--- config.mk ---
export PLATFORM = ihp-sg13g2
export DESIGN_NAME = event_serializer_flat
export DESIGN_NICKNAME = d
export VERILOG_FILES = /design/src/rtl/event_serializer_if.sv /design/src/rtl/event_serializer.sv /design/src/flat_wrapper.sv
export SDC_FILE = /design/constraint.sdc
export NUM_CORES = 2
export LEC_CHECK = 0
export BUFFER_PORTS_ARGS = -buffer_cell sg13g2_buf_2
export CORE_UTILIZATION = 45
export CTS_BUF_LIST = sg13g2_buf_4
export DETAILED_ROUTE_END_ITERATION = 10
export PLACE_DENSITY = 0.67
export SKIP_LAST_GASP = 1
export SYNTH_ARGS = -nofsm -noshare
export SYNTH_HDL_FRONTEND = slang
export SYNTH_SLANG_ARGS = --single-unit
export TNS_END_PERCENT = 20
--- constraint.sdc ---
create_clock -name clk -period 2.87 [get_ports clk]
set_input_delay 0.4305 -clock clk [delete_from_list [all_inputs] [get_ports clk]]
set_output_delay 0.4305 -clock clk [all_outputs]
set_load 0.05 [all_outputs]
--- src/rtl/event_serializer_if.sv ---
`default_nettype none
// ============================================================================
//  Module   : event_serializer_if
//  Purpose  : FIFO write-side bundle between the event serializer and a
//             downstream FIFO (write strobe, write data, full flag).
//  Revision : 1.0 - initial release
// ============================================================================
interface event_serializer_if #(
    parameter int WORD_W = 64
);
    logic              full_i;
    logic              wr_en_o;
    logic [WORD_W-1:0] din_o;

    modport master (input full_i, output wr_en_o, output din_o);
    modport slave  (output full_i, input wr_en_o, input din_o);
endinterface
`default_nettype wire

--- src/rtl/event_serializer.sv ---
`default_nettype none
// ============================================================================
//  Module   : event_serializer
//  Purpose  : Captures a wide asynchronous event vector on the rising edge of
//             a synchronised ready level and streams it word by word into a
//             FIFO, optionally preceded by a header word carrying counters.
//  Revision : 1.0 - initial release
// ============================================================================
module event_serializer #(
    parameter int WORD_W    = 64,
    parameter int N_WORDS   = 16,
    parameter int HEADER_EN = 1
) (
    input  logic                      clk,
    input  logic                      aresetn,
    input  logic [N_WORDS*WORD_W-1:0] event_i,
    input  logic                      event_ready_i,
    event_serializer_if.master        fifo,
    output logic                      event_saved_o,
    output logic                      busy_o,
    output logic [31:0]               evt_count_o,
    output logic [15:0]               drop_count_o
);
    localparam int                 EVT_W    = N_WORDS * WORD_W;
    localparam int                 IDX_W    = $clog2(N_WORDS);
    localparam logic [IDX_W-1:0]   LAST_IDX = IDX_W'(N_WORDS - 1);

    typedef enum logic [1:0] {
        IDLE    = 2'd0,
        HEADER  = 2'd1,
        PAYLOAD = 2'd2,
        DONE    = 2'd3
    } state_t;

    state_t              state, state_nxt;
    logic [IDX_W-1:0]    idx, idx_nxt;
    logic                rdy_meta, rdy_sync, rdy_prev;
    logic [2:0]          vld;
    logic                start;
    logic [EVT_W-1:0]    ev_d1, ev_d2, shadow;
    logic                load;
    logic                wr_en_reg, wr_en_nxt;
    logic [WORD_W-1:0]   din_reg, din_nxt;
    logic                saved_reg, saved_nxt;
    logic [WORD_W-1:0]   header;
    logic [31:0]         evt_cnt;
    logic [15:0]         drop_cnt;

    // Ready synchroniser and edge detector; vld marks stages that hold real
    // post-reset samples so a level held high through reset is not an edge.
    always_ff @(posedge clk or negedge aresetn) begin
        if (!aresetn) begin
            rdy_meta <= 1'b0;
            rdy_sync <= 1'b0;
            rdy_prev <= 1'b0;
            vld      <= '0;
        end else begin
            rdy_meta <= event_ready_i;
            rdy_sync <= rdy_meta;
            rdy_prev <= rdy_sync;
            vld      <= {vld[1:0], 1'b1};
        end
    end

    assign start = rdy_sync & ~rdy_prev & vld[2];

    // Two-stage event delay aligning the data with the synchronised start.
    always_ff @(posedge clk or negedge aresetn) begin
        if (!aresetn) begin
            ev_d1 <= '0;
            ev_d2 <= '0;
        end else begin
            ev_d1 <= event_i;
            ev_d2 <= ev_d1;
        end
    end

    // Header word: counters in the low bits, a fixed marker above them.
    always_comb begin
        header        = '0;
        header[31:0]  = evt_cnt;
        header[47:32] = drop_cnt;
        header[63:48] = 16'hCAFE;
    end

    // FSM state and word index register.
    always_ff @(posedge clk or negedge aresetn) begin
        if (!aresetn) begin
            state <= IDLE;
            idx   <= '0;
        end else begin
            state <= state_nxt;
            idx   <= idx_nxt;
        end
    end

    // Next-state logic and next values of the registered FIFO outputs.
    always_comb begin
        state_nxt = state;
        idx_nxt   = idx;
        wr_en_nxt = 1'b0;
        din_nxt   = din_reg;
        saved_nxt = 1'b0;
        load      = 1'b0;
        case (state)
            IDLE: begin
                if (start) begin
                    load      = 1'b1;
                    idx_nxt   = '0;
                    state_nxt = (HEADER_EN != 0) ? HEADER : PAYLOAD;
                end
            end
            HEADER: begin
                if (!fifo.full_i) begin
                    wr_en_nxt = 1'b1;
                    din_nxt   = header;
                    state_nxt = PAYLOAD;
                end
            end
            PAYLOAD: begin
                if (!fifo.full_i) begin
                    wr_en_nxt = 1'b1;
                    din_nxt   = shadow[idx*WORD_W +: WORD_W];
                    if (idx == LAST_IDX) begin
                        idx_nxt   = '0;
                        state_nxt = DONE;
                    end else begin
                        idx_nxt = idx + IDX_W'(1);
                    end
                end
            end
            DONE: begin
                saved_nxt = 1'b1;
                state_nxt = IDLE;
            end
            default: state_nxt = IDLE;
        endcase
    end

    // Registered FIFO outputs and the event shadow capture.
    always_ff @(posedge clk or negedge aresetn) begin
        if (!aresetn) begin
            wr_en_reg <= 1'b0;
            din_reg   <= '0;
            saved_reg <= 1'b0;
            shadow    <= '0;
        end else begin
            wr_en_reg <= wr_en_nxt;
            din_reg   <= din_nxt;
            saved_reg <= saved_nxt;
            if (load) begin
                shadow <= ev_d2;
            end
        end
    end

    // Completed-event counter (wraps) and dropped-event counter (saturates).
    always_ff @(posedge clk or negedge aresetn) begin
        if (!aresetn) begin
            evt_cnt  <= '0;
            drop_cnt <= '0;
        end else begin
            if (state == DONE) begin
                evt_cnt <= evt_cnt + 32'd1;
            end
            if (start && (state != IDLE) && (drop_cnt != 16'hFFFF)) begin
                drop_cnt <= drop_cnt + 16'd1;
            end
        end
    end

    assign fifo.wr_en_o  = wr_en_reg;
    assign fifo.din_o    = din_reg;
    assign event_saved_o = saved_reg;
    assign busy_o        = (state != IDLE);
    assign evt_count_o   = evt_cnt;
    assign drop_count_o  = drop_cnt;
endmodule
`default_nettype wire

--- src/flat_wrapper.sv ---
// flat-port wrapper written by rule: the top's interface ports become plain ports
module event_serializer_flat 
#(
    parameter int WORD_W    = 64,
    parameter int N_WORDS   = 16,
    parameter int HEADER_EN = 1
)
  (clk, aresetn, event_i, event_ready_i, event_saved_o, busy_o, evt_count_o, drop_count_o, fifo_full_i, fifo_wr_en_o, fifo_din_o);
  event_serializer_if #(.WORD_W(WORD_W)) fifo_i ();
  input  logic clk;
  input  logic aresetn;
  input  logic [N_WORDS*WORD_W-1:0] event_i;
  input  logic event_ready_i;
  output logic event_saved_o;
  output logic busy_o;
  output logic [31:0] evt_count_o;
  output logic [15:0] drop_count_o;
  input wire logic [$bits(fifo_i.full_i)-1:0] fifo_full_i;
  output wire logic [$bits(fifo_i.wr_en_o)-1:0] fifo_wr_en_o;
  output wire logic [$bits(fifo_i.din_o)-1:0] fifo_din_o;
  assign fifo_i.full_i = fifo_full_i;
  assign fifo_wr_en_o = fifo_i.wr_en_o;
  assign fifo_din_o = fifo_i.din_o;
  event_serializer #(.WORD_W(WORD_W), .N_WORDS(N_WORDS), .HEADER_EN(HEADER_EN)) u_core (.clk(clk), .aresetn(aresetn), .event_i(event_i), .event_ready_i(event_ready_i), .fifo(fifo_i), .event_saved_o(event_saved_o), .busy_o(busy_o), .evt_count_o(evt_count_o), .drop_count_o(drop_count_o));
endmodule
# Word level (Yosys, flattened, before mapping)
# Index checks and enable logic that the tools add are counted.
# totals
ff_bits,3198
out_inout_bits,115
inputBits,1028
# classes
bitwise,3
n_mux,17
n_reduce_logical,10
addsub,3
n_eq_ne,9
n_shift,1
# ops
cell,n
1024-bit by 11-bit indexed part select with 64-bit output,1
64-bit two-way mux,2
64-bit case mux with 2 select lines,1
32-bit by 1-bit adder with 32-bit output (second input constant),1
16-bit by 1-bit adder with 16-bit output (second input constant),1
16-bit inequality test (second input constant),1
4-bit two-way mux,3
2-bit two-way mux,4
2-bit case mux with 4 select lines,1
4-bit case mux with 2 select lines,1
3-bit AND reduction,2
2-bit nonzero test,3
1-bit two-way mux,5
4-bit by 1-bit adder with 4-bit output (second input constant),1
2-bit equality test (second input constant),2
4-bit equality test (second input constant),1
2-bit by 1-bit inequality test with 1-bit output (second input constant),2
2-bit inequality test (second input constant),2
4-bit AND reduction,1
1-bit AND,2
2-bit by 1-bit equality test with 1-bit output (second input constant),1
1-bit logical AND,2
2-bit logical NOT,1
2-bit OR reduction,1
1-bit inverter,1

# Logic depth before layout (Yosys ltp)
# depth
depth_word,5
depth_mapped,10
ltp_nobuf,5

# Worst setup path after synthesis
# OpenSTA, ideal clock, no wires.
# synth_timing
path_type,register to register
from,"reg u_core.evt_cnt[4], in the netlist u_core.evt_count_o[4]"
to,"reg u_core.evt_cnt[31], in the netlist u_core.evt_count_o[31]"
t_required_ps,2741
path_stages_with_launch,9
synth_period_minus_slack_ps,1466
t_arrival_ps,1337
path_slack_ps,1404
cell_sequence,dfrbpq_1 > buf_8 > nand4_1 > nor3_2 > buf_8 > nand4_1 > buf_4 > nor4_2 > xor2_1
# synth_via
elab_chain_len,1
# synth_lines
element,line,source
start: declaration,event_serializer.sv:46,logic [31:0] evt_cnt;
start signal: assignment,event_serializer.sv:164,evt_cnt <= evt_cnt + 32'd1;
32-bit by 1-bit adder with 32-bit output,event_serializer.sv:164,
# No other way between the ends.
# A chain may end at the register's enable or synchronous reset.

# Worst setup path in the final report
# layout_timing
from,reg u_core.idx[0]
to,"reg u_core.din_reg[17], in the netlist u_core.fifo.din_o[17]"
# layout_via
elab_chain_len,3
# layout_lines
element,line,source
start: declaration,event_serializer.sv:36,"logic [IDX_W-1:0] idx, idx_nxt;"
start signal: assignment,event_serializer.sv:93,idx <= idx_nxt;
1024-bit by 11-bit indexed part select with 64-bit output,event_serializer.sv:123,din_nxt = shadow[idx*WORD_W +: WORD_W];
64-bit two-way mux,event_serializer.sv:121,if (!fifo.full_i) begin
64-bit case mux with 2 select lines,event_serializer.sv:105,case (state)
end signal: assignment,event_serializer.sv:149,din_reg <= din_nxt;
end: declaration,event_serializer.sv:43,"logic [WORD_W-1:0] din_reg, din_nxt;"
# No other way between the ends. The select of a mux whose other input is x is not followed.

==> metrics.cfg <==
[routing]
drtPass1Iterations = 8
wl_metal4_um = 30710
drc = 0
drtIter0Drc = 5655
antenna_left = 0
via_count = 68885
drt-total-wl_um = 514100
vias_per_cell = 6.645
wl_metal2_um = 279400
avgRoutedWirePerCell_um = 49.59
metal3_length_um = 203500

[power_and_ir_drop]
finalPower_mw = 116.2
leakage_nw = 13720
p_per_area_nw_per_um2 = 455.2
ir_worst_vdd_mv = 7.597

[grt]
grt_pass1_vias = 69526
gr-total-overflow = 0
grt_max_degree = 17
antenna_found_initial = 26
grt_usage = 0.1241
grt_pass1_wl_um = 662000

[synthesis]
synth_xor_area_frac = 0.003037
ys_ff_latch = 3198
ys_warn_count = 1
syn_inst = 5581
ys_seq_area_frac = 0.7995
synth_comb_area_leader = multiplexers
synth.avg_cell_area_um2 = 35.11
synth.distinct_cells = 32
synth.mux.area_fraction = 0.1482
synth_fp_nets = 6609
syn_area_um2 = 196000
synthSimpleGateAreaFrac = 0.01620
synth_compound_area_frac = 0.01361

[clocking]
htree_levels = 7
clockBufferDepth = 4
cts-buffers-inserted = 661
worstSkewPairLatency_ns = 0.82
ctsRootBufferMaster = buf_4
cts_tree = done
clk_pin_slew_worst_paths_ns = 0.07
cts_setup_buffers = 0
post_cts_resized = 0
cts_sinks = 3198

[critical_path]
ff2ff_setup_slack_ns = 0.56
worstPathCellList = buf_2 > buf_2 > buf_2 > buf_1 > mux2_1 > mux4_1 > a22oi_1 > a22oi_1
cpPeakStageDelay_ns = 0.34
crit_arrival_ns = 2.95
setup.worst_path.end_class = flop
slowest_stage = a22oi_1
cp-startpoint = u_core.idx[0]$_DFFE_PN0P_
start_kind = flop
r2r-end = u_core.fifo.din_o[17]$_DFFE_PN0P_
crit_fanout = 8
critPathMostFrequentCell = buf_2
crit_required_ns = 3.51
reg2reg_depth = 8
worstSetupPathType = reg2reg
rr_startpoint = u_core.idx[0]$_DFFE_PN0P_

[cells_and_area]
final.fill_count = 18541
nets = 11102
multiInputGateArea_um2 = 35480
layout-drive-gt1-share = 0.1944
final_common_cell = dfrbpq_1
fin_cells = 10367
layout_common_cells = dfrbpq_1 (3,198), dlygate4sd3_1 (2,045), buf_2 (1,219), mux2_1 (1,193), buf_1 (835)
syn_to_final_growth_pct = 30.24
seq_area_um2 = 156700
postLayoutCellArea_um2 = 255200

[sta]
finalCritPeriodShare = 0.8033
setup_viol = 0
fin_skew_ns = 0.06554
holdWs_ns = 0.1748
timing.slew.headroom = 0.7657
drv_fanout = 1
clock.fmax_mhz = 433.8
tns_ns = 0
worst_pin_slew_ns = 0.5876
period_minus_slack_ns = 2.305
rsz0062_at_grt = false
slew_viol_final = 0
finalHoldViolCount = 0

[floorplan]
dieArea_um2 = 482900
die_w_um = 694.9
die_h_um = 694.9
n_tap_cell = 0
design.core.area_um2 = 433800
rows = 174
start_util = 0.4517
io_pins = 1143

[run_status]
failed_checks = fanout limit
status = finished, violations left

[worst_hold_path]
hold_start = u_core.ev_d1[559]$_DFF_PN0_
hold_end = u_core.ev_d2[559]$_DFF_PN0_
min_path_cells = 0
hold_class = reg2reg

[placement]
port_buffers = 1142
hpwlAfterDp_um = 327900
gp_congestion = 0.5833
dp.cells = 7366
place_area_um2 = 210200

[job]
maxCapViolCount = 0

[layout make-up]
class / count / area share
Multi-Input combinational cell: 2037 / 0.1390
Antenna cell: 10 / 0.0002133
Inverter: 42 / 0.0008958
Clock inverter: 257 / 0.006072
Tie cell: 1 / 0.00002844
Sequential cell: 3198 / 0.6139
Timing Repair Buffer: 4133 / 0.2007
Clock buffer: 689 / 0.03919
[stage by stage]
| stage | utilization | worst slack (ns) |
|---|---|---|
| 2_1_floorplan | - | 1.404 |
| 3_3_place_gp | 0.4846 | 0.6261 |
| 3_5_place_dp | 0.4846 | 0.6102 |
| 4_1_cts | 0.5738 | 0.5826 |
| 5_1_grt | 0.5883 | 0.4332 |
| 6_report | 0.5883 | 0.5645 |
[report_power, final]
part	switching, mW	internal [mW]
sequential	3.91	70.8
combinational	9.48	11.1
clock	11.6	9.17
[repair_timing]
item | CTS | global route
setup endpoints to repair | 0 | 0
endpoints found under the hold margin | 1036 | 226
hold buffers | 1663 | 382
[synthesized netlist by cell type (all sizes together)]
cell,n,share of area
nand3b,3,0.00019
nor2,71,0.0026
o21ai,94,0.0044
buf,303,0.018
and2,4,0.00019
nand2b,110,0.0051
mux2,1193,0.11
nand2,39,0.0014
dfrbpq,3198,0.80
and3,4,0.00026
inv,42,0.0012
tiehi,1,0.000037
xor2,12,0.00089
nand3,16,0.00074
and4,3,0.00022
nor4,4,0.00039
nor2b,7,0.00032
a21o,4,0.00026
mux4,194,0.038
nand4,8,0.00044
or2,17,0.00079
a22oi,38,0.0021
nor3,70,0.0034
a21oi,61,0.0028
or3,1,0.000065
xnor2,29,0.0021
a221oi,55,0.0041
[per-layer routing]
metal,up-vias,track usage,share of wire
Metal1,31762,-,-
Metal2,34767,0.3107,0.54
Metal3,2330,0.1834,0.40
Metal4,26,0.01440,0.060
Metal5,-,0.0001951,0.00088
[critical path: cells and delay by family (launching register included)]
kind,cells,cell delay [ns]
AOI/OAI and AO/OA,2,0.48
buffers and inverters,4,0.91
muxes,2,0.46
DFF,1,0.30
[registers in the layout, summed over array words and instances, names as in the netlist]
register              flops
u_core.fifo.din_o        64
u_core.event_saved_o      1
u_core.idx                4
u_core.fifo.wr_en_o       1
u_core.rdy_prev           1
u_core.ev_d1           1024
u_core.vld                3
u_core.ev_d2           1024
u_core.rdy_meta           1
u_core.evt_count_o       32
u_core.state              2
u_core.drop_count_o      16
u_core.shadow          1024
u_core.rdy_sync           1
[worst max-delay path by stage]
stage / to / cells after the start
after CTS: busy_o / 3
after global routing: u_core.fifo.din_o[19]$_DFFE_PN0P_ / 8
after global placement: u_core.fifo.din_o[19]$_DFFE_PN0P_ / 8
after floorplan: u_core.evt_count_o[31]$_DFFE_PN0P_ / 8
final: u_core.fifo.din_o[17]$_DFFE_PN0P_ / 8
after detailed placement: u_core.fifo.din_o[19]$_DFFE_PN0P_ / 8
[cells by family after synthesis]
kind of cell              after synthesis
muxes                                1387
xor gates and xnor gates               41
AOI/OAI and AO/OA                     252
other                                   1
and+or+nand+nor                       357
buffers and inverters                 345
DFF                                  3198
Note: power is estimated with default switching activity, not from simulation.
